File: src/rtl/ip_layer_ctrl_if.sv
// Signal bundle between the FC layer sequencer, the input reader and the MAC array.
// slave is the sequencer side; master is the surrounding control/reader side.
interface ip_layer_ctrl_if;
   logic       ip_start_i;
   logic       stall_i;
   logic       switch_block_i;
   logic       acc_done_i;
   logic       rd_bram_start_o;
   logic       ip_oneuron_start_o;
   logic [2:0] cur_layer_index_o;
   logic [7:0] batch_idx_o;
   logic       layer_done_o;
   logic       all_done_o;
   logic       busy_o;
   logic       err_o;

   modport slave (
      input  ip_start_i, stall_i, switch_block_i, acc_done_i,
      output rd_bram_start_o, ip_oneuron_start_o, cur_layer_index_o, batch_idx_o,
             layer_done_o, all_done_o, busy_o, err_o
   );

   modport master (
      output ip_start_i, stall_i, switch_block_i, acc_done_i,
      input  rd_bram_start_o, ip_oneuron_start_o, cur_layer_index_o, batch_idx_o,
             layer_done_o, all_done_o, busy_o, err_o
   );
endinterface

File: src/rtl/ip_layer_ctrl.sv
// Sequencer for the FC input reader and MAC array: walks every layer and output batch,
// issuing a neuron-start pulse, the layer's input reads, then waiting for the MAC drain.
module ip_layer_ctrl #(
   parameter int unsigned NUM_LAYERS = 6,
   parameter int unsigned NB0        = 128,
   parameter int unsigned NB1        = 128,
   parameter int unsigned NB2        = 128,
   parameter int unsigned NB3        = 128,
   parameter int unsigned NB4        = 128,
   parameter int unsigned NB5        = 32,
   parameter int unsigned DRAIN_MAX  = 255
) (
   input  logic           clk_i,
   input  logic           rstn_i,
   ip_layer_ctrl_if.slave bus
);

   typedef enum logic [2:0] {StIdle, StStart, StRead, StCheck, StDrain, StNext} state_e;

   state_e      state_q;
   logic [14:0] rd_cnt_q;
   logic [7:0]  drain_cnt_q;
   logic [7:0]  batch_q;
   logic [2:0]  layer_q;
   logic        oneuron_q;
   logic        layer_done_q;
   logic        all_done_q;
   logic        busy_q;
   logic        err_q;

   logic [14:0] rd_last;
   logic [7:0]  batch_last;
   logic        rd_en;
   logic        last_batch;
   logic        last_layer;
   logic        drain_expired;

   // Index of the final read of a batch (reads per batch minus one).
   always_comb begin
      case (layer_q)
         3'd0:    rd_last = 15'd25087;
         3'd1:    rd_last = 15'd255;
         3'd2:    rd_last = 15'd4095;
         3'd3:    rd_last = 15'd255;
         3'd4:    rd_last = 15'd4095;
         3'd5:    rd_last = 15'd999;
         default: rd_last = 15'd0;
      endcase
   end

   always_comb begin
      case (layer_q)
         3'd0:    batch_last = 8'(NB0 - 1);
         3'd1:    batch_last = 8'(NB1 - 1);
         3'd2:    batch_last = 8'(NB2 - 1);
         3'd3:    batch_last = 8'(NB3 - 1);
         3'd4:    batch_last = 8'(NB4 - 1);
         3'd5:    batch_last = 8'(NB5 - 1);
         default: batch_last = 8'd0;
      endcase
   end

   // Read enable is a pure decode of the state so an async reset drops it at once.
   assign rd_en         = (state_q == StRead) && !bus.stall_i;
   assign last_batch    = (batch_q == batch_last);
   assign last_layer    = (layer_q == 3'(NUM_LAYERS - 1));
   assign drain_expired = (drain_cnt_q == 8'(DRAIN_MAX - 1));

   always_ff @(posedge clk_i or negedge rstn_i) begin
      if (!rstn_i) begin
         state_q      <= StIdle;
         rd_cnt_q     <= '0;
         drain_cnt_q  <= '0;
         batch_q      <= '0;
         layer_q      <= '0;
         oneuron_q    <= 1'b0;
         layer_done_q <= 1'b0;
         all_done_q   <= 1'b0;
         busy_q       <= 1'b0;
         err_q        <= 1'b0;
      end else begin
         oneuron_q    <= 1'b0;
         layer_done_q <= 1'b0;
         all_done_q   <= 1'b0;
         unique case (state_q)
            StIdle: begin
               if (bus.ip_start_i) begin
                  layer_q   <= '0;
                  batch_q   <= '0;
                  oneuron_q <= 1'b1;
                  busy_q    <= 1'b1;
                  state_q   <= StStart;
               end
            end
            StStart: begin
               rd_cnt_q <= '0;
               state_q  <= StRead;
            end
            StRead: begin
               if (bus.switch_block_i) err_q <= 1'b1;
               if (rd_en) begin
                  rd_cnt_q <= rd_cnt_q + 15'd1;
                  if (rd_cnt_q == rd_last) state_q <= StCheck;
               end
            end
            StCheck: begin
               // The reader must flag end-of-block exactly one cycle after its last read.
               if (!bus.switch_block_i) err_q <= 1'b1;
               drain_cnt_q <= '0;
               state_q     <= StDrain;
            end
            StDrain: begin
               drain_cnt_q <= drain_cnt_q + 8'd1;
               if (bus.acc_done_i || drain_expired) begin
                  if (!bus.acc_done_i) err_q <= 1'b1;
                  // Done pulses are set here so they are high during the NEXT cycle itself.
                  layer_done_q <= last_batch;
                  all_done_q   <= last_batch && last_layer;
                  state_q      <= StNext;
               end
            end
            StNext: begin
               if (!last_batch) begin
                  batch_q   <= batch_q + 8'd1;
                  oneuron_q <= 1'b1;
                  state_q   <= StStart;
               end else begin
                  batch_q <= '0;
                  if (!last_layer) begin
                     layer_q   <= layer_q + 3'd1;
                     oneuron_q <= 1'b1;
                     state_q   <= StStart;
                  end else begin
                     layer_q <= '0;
                     busy_q  <= 1'b0;
                     state_q <= StIdle;
                  end
               end
            end
            default: state_q <= StIdle;
         endcase
      end
   end

   assign bus.rd_bram_start_o    = rd_en;
   assign bus.ip_oneuron_start_o = oneuron_q;
   assign bus.cur_layer_index_o  = layer_q;
   assign bus.batch_idx_o        = batch_q;
   assign bus.layer_done_o       = layer_done_q;
   assign bus.all_done_o         = all_done_q;
   assign bus.busy_o             = busy_q;
   assign bus.err_o              = err_q;

endmodule

File: src/flat_wrapper.sv
// flat-port wrapper written by rule: the top's interface ports become plain ports
module ip_layer_ctrl_flat 
#(
   parameter int unsigned NUM_LAYERS = 6,
   parameter int unsigned NB0        = 128,
   parameter int unsigned NB1        = 128,
   parameter int unsigned NB2        = 128,
   parameter int unsigned NB3        = 128,
   parameter int unsigned NB4        = 128,
   parameter int unsigned NB5        = 32,
   parameter int unsigned DRAIN_MAX  = 255
)
  (clk_i, rstn_i, bus_ip_start_i, bus_stall_i, bus_switch_block_i, bus_acc_done_i, bus_rd_bram_start_o, bus_ip_oneuron_start_o, bus_cur_layer_index_o, bus_batch_idx_o, bus_layer_done_o, bus_all_done_o, bus_busy_o, bus_err_o);
  ip_layer_ctrl_if bus_i ();
  input  logic clk_i;
  input  logic rstn_i;
  input wire logic [$bits(bus_i.ip_start_i)-1:0] bus_ip_start_i;
  input wire logic [$bits(bus_i.stall_i)-1:0] bus_stall_i;
  input wire logic [$bits(bus_i.switch_block_i)-1:0] bus_switch_block_i;
  input wire logic [$bits(bus_i.acc_done_i)-1:0] bus_acc_done_i;
  output wire logic [$bits(bus_i.rd_bram_start_o)-1:0] bus_rd_bram_start_o;
  output wire logic [$bits(bus_i.ip_oneuron_start_o)-1:0] bus_ip_oneuron_start_o;
  output wire logic [$bits(bus_i.cur_layer_index_o)-1:0] bus_cur_layer_index_o;
  output wire logic [$bits(bus_i.batch_idx_o)-1:0] bus_batch_idx_o;
  output wire logic [$bits(bus_i.layer_done_o)-1:0] bus_layer_done_o;
  output wire logic [$bits(bus_i.all_done_o)-1:0] bus_all_done_o;
  output wire logic [$bits(bus_i.busy_o)-1:0] bus_busy_o;
  output wire logic [$bits(bus_i.err_o)-1:0] bus_err_o;
  assign bus_i.ip_start_i = bus_ip_start_i;
  assign bus_i.stall_i = bus_stall_i;
  assign bus_i.switch_block_i = bus_switch_block_i;
  assign bus_i.acc_done_i = bus_acc_done_i;
  assign bus_rd_bram_start_o = bus_i.rd_bram_start_o;
  assign bus_ip_oneuron_start_o = bus_i.ip_oneuron_start_o;
  assign bus_cur_layer_index_o = bus_i.cur_layer_index_o;
  assign bus_batch_idx_o = bus_i.batch_idx_o;
  assign bus_layer_done_o = bus_i.layer_done_o;
  assign bus_all_done_o = bus_i.all_done_o;
  assign bus_busy_o = bus_i.busy_o;
  assign bus_err_o = bus_i.err_o;
  ip_layer_ctrl #(.NUM_LAYERS(NUM_LAYERS), .NB0(NB0), .NB1(NB1), .NB2(NB2), .NB3(NB3), .NB4(NB4), .NB5(NB5), .DRAIN_MAX(DRAIN_MAX)) u_core (.clk_i(clk_i), .rstn_i(rstn_i), .bus(bus_i));
endmodule
File: config.mk
export PLATFORM = ihp-sg13g2
export DESIGN_NAME = ip_layer_ctrl_flat
export DESIGN_NICKNAME = d
export VERILOG_FILES = /design/src/rtl/ip_layer_ctrl_if.sv /design/src/rtl/ip_layer_ctrl.sv /design/src/flat_wrapper.sv
export SDC_FILE = /design/constraint.sdc
export NUM_CORES = 1
export LEC_CHECK = 0
export BUFFER_PORTS_ARGS = -buffer_cell sg13g2_buf_2
export CORE_MARGIN = 22
export CORE_UTILIZATION = 40
export DETAILED_ROUTE_END_ITERATION = 16
export GPL_ROUTABILITY_DRIVEN = 0
export HOLD_SLACK_MARGIN = 0.02
export SETUP_SLACK_MARGIN = 0.15
export SLEW_MARGIN = 20
export SYNTH_ARGS = -nofsm -noshare
export SYNTH_HDL_FRONTEND = slang
export SYNTH_SLANG_ARGS = --single-unit
File: constraint.sdc
create_clock -name clk_i -period 1.4 [get_ports clk_i]
set_input_delay 0 -clock clk_i [delete_from_list [all_inputs] [get_ports clk_i]]
set_output_delay 0 -clock clk_i [all_outputs]
set_load 0.01 [all_outputs]
==> results.yml, run 1 <==
detailed_routing:
  drc: 0
  metal4_length_um: 225
  drt_iter0_drc: 106
  vias: 2237
  wl_per_cell_um: 24.3
  postRouteAntennaNets: 0
  viasPerCell: 6.50
  routed_wl_um: 8350
  drt_pass1_iterations: 4
  metal3_length_um: 3720
  wl_metal2_um: 4400
synth:
  synth_ff_type: "dfrbpq_1"
  yosys.area.top_type_share_pct: 47.1
  ys_types: 30
  ys_top_cells_by_area: "dfrbpq_1, o21ai_1, nand3_1"
  yosysWarnings: 1
  ys_seq_area_share_pct: 47.1
  synth.largest_area_cell: "dfrbpq_1"
  syn_avg_cell_area_um2: 15.4
  postSynthCellCount: 284
  ys_ff_latch: 42
  synth_area_mm2: 0.00437
  synth_nets: 290
power:
  p_int_mw: 2.36
  power.total_mw: 3.20
  vdd_drop_max_mv: 4.99
  combPwrFrac_pct: 22.1
  power.switching_mw: 0.842
  pwr-share-seq_pct: 61.1
  power_frac_clock_pct: 16.7
  switching_share_pct: 26.3
  power_density_mw_per_mm2: 640
  p_leak_nw: 371
die:
  tap_cells: 0
  core-area_mm2: 0.0106
  fp.dieW_um: 148
  initial_core_util_pct: 41.1
  rows: 27
  ios: 23
  dieArea_mm2: 0.0220
  dieHeight_um: 148
global_route:
  grt_max_degree: 9
  first_global_vias: 2203
  track_usage_pct: 5.27
  grt_first_pass_wirelength_um: 13100
  grt_overflow: 0
  antenna_found_initial: 0
finish:
  mostFrequentLayoutCells: "o21ai_1, dfrbpq_1, buf_2"
  diodes: 0
  fillers: 654
  nets: 346
  drive_gt1_share_pct: 16.3
  area_delta_synth_final_pct: 14.5
  final_common_cell: "o21ai_1"
min_path:
  hold_path.class: "input port to register"
setup_path:
  required_ns: 1.52
  cp-start-kind: "register"
  worst-path-max-fanout: 6
  worstPathArrival_ns: 1.33
  end_kind: "register"
  path_class: "register to register"
sta:
  maxSlewHeadroom_pct: 90.6
  hold_viol: 0
  drv_fanout: 0
  finalCritPeriodShare_pct: 86.4
  min_period_ns: 1.21
  max_freq_ghz: 0.827
  setup_violations: 0
  finalClockSkew_ns: 0.00607
  tightest_slew_ns: 0.236
  grt_setup_unrepaired: "yes"
  setup_tns_ns: 0
  drv_slew: 0
clocking:
  clk_latency_ns: 0.23
  clkTransAtPathRegs_ns: 0.05
  cts_buffer_depth: 2
  cts_tree: "built"
  cts_buffers: 9
  clock-sinks: 42
  h-tree-depth: 3
  cts_root_buffer: "buf_4"
run:
  max_cap_viol_count: 0
place:
  port_buffers: 22
  dp_hpwl_um: 6120
status:
  status: "finished clean"
metal layers:
metal   track usage [%]  vias up  part of all wire [%]
Metal1                -     1165                     -
Metal3             8.40       39                    45
Metal5                0        -                     0
Metal2             13.3     1033                    53
Metal4                0        0                   2.7
cell usage after synthesis, types with 7 or more instances:
cell	instances
a21o_1	11
a21oi_1	18
and2_1	11
buf_1	10
dfrbpq_1	42
inv_1	13
mux2_1	8
nand2_1	28
nand3_1	24
nand4_1	7
nor2_1	16
o21ai_1	41
final cells by class:
cell class                 instances  area, µm²  area share, %
clock inverter                     6       32.7          0.653
sequential                        42       2070           41.4
clock buffer                       9        131           2.61
timing repair buffer              56        495           9.91
inverter                          13       74.4           1.49
multi-input combinational        218       2200           43.9
power groups by stage:
stage               sequential (mW)  combinational [mW]  clock (mW)
floorplan                      1.94               0.467           0
global placement               1.96               0.679           0
detailed placement             1.96               0.686           0
CTS                            1.94               0.698       0.563
global route                   1.97               0.786       0.604
finish                         1.95               0.707       0.536
path summary, 6_finish.rpt:
kind / start / to / slack (ns) / cells after the start
max: u_core.bus.batch_idx_o[2] / u_core.bus.cur_layer_index_o[1] / 0.19 / 5
min: bus_switch_block_i / u_core.bus.err_o / 0.06 / 4
max reg2reg: u_core.bus.batch_idx_o[2] / u_core.bus.cur_layer_index_o[1] / 0.19 / 5
min reg2reg: u_core.drain_cnt_q[7] / u_core.drain_cnt_q[7] / 0.30 / 1
max in group asynchronous: rstn_i / u_core.bus.busy_o / 0.55 / 4
min in group asynchronous: rstn_i / u_core.bus.batch_idx_o[3] / 0.37 / 2
state kept, by name (all words and copies together), names as in the netlist:
| register | cells |
|---|---|
| u_core.bus.all_done_o | 1 |
| u_core.bus.err_o | 1 |
| u_core.drain_cnt_q | 8 |
| u_core.bus.batch_idx_o | 8 |
| u_core.bus.ip_oneuron_start_o | 1 |
| u_core.rd_cnt_q | 15 |
| u_core.bus.cur_layer_index_o | 3 |
| u_core.state_q | 3 |
| u_core.bus.layer_done_o | 1 |
| u_core.bus.busy_o | 1 |
critical path: stages, from the launching register on:
cell      delay (ns)
dfrbpq_2        0.21
or4_1           0.20
or3_1           0.16
a221oi_1        0.22
mux2_1          0.21
a21o_1          0.10
stage by stage:
| step | cell area (µm²) | util, % | std cells | setup WS [ns] | hold WS [ns] |
|---|---|---|---|---|---|
| after floorplan | 4370 | - | 284 | 0.169 | 0.0970 |
| after global placement | 4650 | 43.8 | 317 | 0.174 | 0.234 |
| after detailed placement | 4650 | 43.8 | 317 | 0.119 | 0.236 |
| after CTS | 4890 | 46.0 | 337 | 0.150 | 0.0386 |
| after global routing | 5000 | 47.0 | 344 | 0.113 | 0.0355 |
| final | 5000 | 47.0 | 344 | 0.191 | 0.0600 |
timing repair:
item,4_1_cts,5_1_grt
gates cloned,0,0
endpoints found under the setup margin,1,21
setup buffers,1,7
endpoints found under the hold margin,7,0
pin swaps,2,5
hold buffers,4,0
gates resized for setup,0,18
cells by family after synthesis:
group / Yosys count / share of synthesized area [%]
AND/OR/NAND/NOR: 127 / 26.7
AO/OA/AOI/OAI: 78 / 17.7
multiplexers: 8 / 3.32
flip-flops: 42 / 47.1
XOR/XNOR: 5 / 1.66
buffers and inverters: 24 / 3.49
No activity file was read; power rests on OpenSTA's default activity.
==> inputs of run 2 (changes only) <==
==> constraint.sdc (replaced) <==
create_clock -name clk_i -period 1.5 [get_ports clk_i]
set_input_delay 0 -clock clk_i [delete_from_list [all_inputs] [get_ports clk_i]]
set_output_delay 0 -clock clk_i [all_outputs]
set_load 0.01 [all_outputs]
==> results.yml, run 2 (synthesis gave the netlist of run 1 again) <==
status:
  status: "finished clean"
finish:
  final_common_cell: "dfrbpq_1"
  largest_register_ffs: 15
  area_delta_synth_final_pct: 12.4
  nets: 341
  utilization_pct: 46.2
  postLayoutCellArea_mm2: 0.00491
  diodes: 0
  stdcell_count: 339
  top_register: "u_core.rd_cnt_q"
  mostFrequentLayoutCells: "dfrbpq_1, o21ai_1, nand2_1"
  drive_gt1_share_pct: 10.6
min_path:
  hold_path.class: "input port to register"
  whs_path_depth: 4
detailed_routing:
  drc: 0
  vias: 2142
  wl_metal2_um: 4170
  metal3_length_um: 3690
  routed_wl_um: 7960
  metal4_length_um: 107
  postRouteAntennaNets: 0
  wl_per_cell_um: 23.5
  drt_iter0_drc: 127
  drt_pass1_iterations: 4
  viasPerCell: 6.32
sta:
  hold_viol: 0
  max_freq_ghz: 0.791
  tightest_slew_ns: 0.256
  finalCritPeriodShare_pct: 84.2
  maxSlewHeadroom_pct: 89.8
  setup_violations: 0
  drv_fanout: 0
  grt_setup_unrepaired: "yes"
  finalClockSkew_ns: 0.00481
  min_period_ns: 1.26
  setup_tns_ns: 0
  drv_slew: 0
  timing.hold.ws_ns: 0.0666
power:
  vdd_drop_max_mv: 4.18
  p_leak_nw: 376
  power_density_mw_per_mm2: 604
setup_path:
  required_ns: 1.62
  reg2reg_depth: 5
  worst-path-max-fanout: 7
  path_class: "register to register"
  end_kind: "register"
  cp-start-kind: "register"
  worstPathArrival_ns: 1.38
global_route:
  track_usage_pct: 5.17
  antenna_found_initial: 0
  first_global_vias: 2207
  grt_overflow: 0
  grt_max_degree: 9
  grt_first_pass_wirelength_um: 13000
clocking:
  clkTransAtPathRegs_ns: 0.05
  clk_latency_ns: 0.23
  clock-sinks: 42
  cts_buffers: 9
  cts_tree: "built"
  cts_root_buffer: "buf_4"
  cts_buffer_depth: 2
  h-tree-depth: 3
die:
  fp.dieW_um: 148
  core-area_mm2: 0.0106
  tap_cells: 0
  rows: 27
  dieHeight_um: 148
  initial_core_util_pct: 41.1
  ios: 23
  dieArea_mm2: 0.0220
place:
  port_buffers: 22
  placed_area_mm2: 0.00466
  dp_hpwl_um: 5890
  dpl.cell_count: 319
run:
  max_cap_viol_count: 0
==> run 2: critical path: stages (launching register included) <==
cell and delay, ns:
dfrbpq_1 0.25, and4_1 0.22, nand3_1 0.14, a221oi_1 0.24, mux2_1 0.21, a21o_1 0.10
==> run 2: final timing paths <==
check                                          start                         endpoint  slack, ns
max                        u_core.bus.batch_idx_o[1]  u_core.bus.cur_layer_index_o[1]       0.24
min                               bus_switch_block_i                 u_core.bus.err_o       0.07
max in group asynchronous                     rstn_i               u_core.rd_cnt_q[5]       0.82
min in group asynchronous                     rstn_i              u_core.rd_cnt_q[10]       0.37
min reg2reg                        u_core.bus.busy_o                u_core.bus.busy_o       0.30
max reg2reg                u_core.bus.batch_idx_o[1]  u_core.bus.cur_layer_index_o[1]       0.24
==> run 2: timing repair <==
item,4_1_cts,5_1_grt
hold endpoints to repair,4,0
hold buffers,4,0
setup endpoints to repair,0,5
resized for setup,0,1
setup buffers,0,1
==> run 2: power by group <==
part	total [mW]	switching, mW	internal (mW)
Sequential	1.81	0.111	1.69
Combinational	0.661	0.401	0.260
Clock	0.498	0.265	0.233
Total	2.96	0.777	2.19
==> run 2: layer usage <==
layer	up-vias	part of all wire (%)	GRT usage [%]
Metal4	0	1.3	0
Metal1	1156	-	-
Metal5	-	0	0
Metal2	966	52	12.6
Metal3	20	46	8.56
==> run 2: through the flow <==
stage | total power [mW] | worst slack (ns)
6_report | 2.96 | 0.237
5_1_grt | 3.12 | 0.142
4_1_cts | 2.99 | 0.197
3_5_place_dp | 2.48 | 0.218
3_3_place_gp | 2.47 | 0.236
2_1_floorplan | 2.24 | 0.269
==> run 2: area by class of cell <==
type                       instances  area [µm²]
inverter                          13        70.8
multi-input combinational        218        2170
sequential                        42        2060
clock buffer                       9         131
timing repair buffer              51         448
clock inverter                     6        32.7
fill                             644        5720
==> inputs of run 3 (changes only) <==
==> constraint.sdc (replaced) <==
create_clock -name clk_i -period 1.2 [get_ports clk_i]
set_input_delay 0 -clock clk_i [delete_from_list [all_inputs] [get_ports clk_i]]
set_output_delay 0 -clock clk_i [all_outputs]
set_load 0.01 [all_outputs]
==> results.yml, run 3 (synthesis gave the netlist of run 1 again) <==
clocking:
  cts_buffer_depth: 2
  cts_tree: "built"
  cts_root_buffer: "buf_4"
  cts_buffers: 9
  clock-sinks: 42
  clkTransAtPathRegs_ns: 0.05
  clk_latency_ns: 0.23
  h-tree-depth: 3
detailed_routing:
  drc: 0
  metal3_length_um: 3650
  metal4_length_um: 247
  postRouteAntennaNets: 0
  wl_metal2_um: 5100
  routed_wl_um: 9000
  vias: 2409
  wl_per_cell_um: 22.7
  drt_pass1_iterations: 4
  viasPerCell: 6.08
  drt_iter0_drc: 156
place:
  port_buffers: 22
  dp_hpwl_um: 6270
  dpl.cell_count: 347
sta:
  grt_setup_unrepaired: "yes"
  tightest_slew_ns: 0.239
  setup_violations: 0
  max_freq_ghz: 0.851
  maxSlewHeadroom_pct: 90.5
  finalCritPeriodShare_pct: 97.9
  finalClockSkew_ns: 0.00407
  drv_fanout: 0
  drv_slew: 0
  min_period_ns: 1.17
  setup_tns_ns: 0
  hold_viol: 0
die:
  core-area_mm2: 0.0106
  initial_core_util_pct: 41.1
  dieHeight_um: 148
  dieArea_mm2: 0.0220
  fp.dieW_um: 148
  ios: 23
  rows: 27
  tap_cells: 0
finish:
  stdcell_count: 396
  nets: 397
  diodes: 0
  top_register: "u_core.rd_cnt_q"
  final_common_cell: "buf_1"
  drive_gt1_share_pct: 26.5
  largest_register_ffs: 15
  mostFrequentLayoutCells: "buf_1, o21ai_1, buf_2"
  area_delta_synth_final_pct: 28.2
run:
  max_cap_viol_count: 0
global_route:
  first_global_vias: 2316
  grt_max_degree: 9
  grt_first_pass_wirelength_um: 13800
  grt_overflow: 0
  track_usage_pct: 5.55
  antenna_found_initial: 0
setup_path:
  cp-start-kind: "register"
  end_kind: "register"
  path_class: "register to register"
  required_ns: 1.32
  worstPathArrival_ns: 1.29
  reg2reg_slack_ns: 0.03
  worst-path-max-fanout: 3
min_path:
  hold_path.class: "input port to register"
power:
  vdd_drop_max_mv: 9.07
  power_density_mw_per_mm2: 716
  p_leak_nw: 344
status:
  status: "finished clean"
==> run 3: cell types whose count changed in the layout (fill, tap and decap cells not counted), moves of 6 or more <==
cell and delta:
nand2_2 +6, buf_1 +41, dfrbpq_2 +19, buf_4 +8
buf_2 +8, a21oi_1 -6, nand2_1 -6, dfrbpq_1 -19
a21oi_2 +6
==> run 3: worst paths after layout <==
kind                                                         to                       from  cells past startpoint
worst min-delay path                         u_core.rd_cnt_q[3]                bus_stall_i                      3
min in group asynchronous                     u_core.state_q[0]                     rstn_i                      2
worst max-delay path            u_core.bus.cur_layer_index_o[1]  u_core.bus.batch_idx_o[2]                      6
max in group asynchronous                 u_core.drain_cnt_q[7]                     rstn_i                      4
worst min register to register                u_core.state_q[1]          u_core.state_q[2]                      1
worst max register to register  u_core.bus.cur_layer_index_o[1]  u_core.bus.batch_idx_o[2]                      6
==> run 3: power by group <==
group	switching [mW]	internal, mW
Sequential	0.0889	2.14
Clock	0.327	0.300
Combinational	0.650	0.497
==> run 3: what timing repair did <==
action | 4_1_cts | 5_1_grt
resized for setup | 18 | 46
pin swaps | 15 | 25
endpoints found under the setup margin | 32 | 39
hold buffers | 1 | 1
endpoints found under the hold margin | 1 | 2
setup buffers | 10 | 21
cloned | 0 | 0
==> run 3: per-layer routing <==
layer   track usage (%)  part of all wire (%)  vias to the layer above
Metal5                0                     0                        -
Metal4            0.148                   2.7                        0
Metal3             8.50                    41                       53
Metal2             14.3                    57                     1086
Metal1                -                     -                     1270
==> run 3: cell type report <==
| cell class | count | area [µm²] |
|---|---|---|
| fillers | 613 | 5030 |
| multi-input cells | 218 | 2320 |
| flip-flops and latches | 42 | 2090 |
| repair buffers | 107 | 942 |
| clock buffers | 10 | 138 |
| inverters | 13 | 74.4 |
| clock inverters | 6 | 32.7 |
==> run 3: metrics by stage <==
step                      power, mW  cell area, µm²  util (%)  setup WS, ns  hold slack (ns)
after global placement         3.15            4900      46.1       0.00661            0.231
after floorplan                2.82            4420         -        0.0360           0.0970
after CTS                      3.85            5230      49.2        0.0199           0.0207
final                          4.01            5600      52.7        0.0253           0.0489
after global routing           4.20            5600      52.7       -0.0239           0.0227
after detailed placement       3.17            4900      46.1       0.00825            0.231
==> run 3: worst max-delay path, stage by stage (launching register included) <==
cell and delay, ns:
dfrbpq_2 0.19, or4_1 0.20, or3_1 0.16, a221oi_1 0.13, buf_2 0.12, mux2_1 0.16
a21o_1 0.10
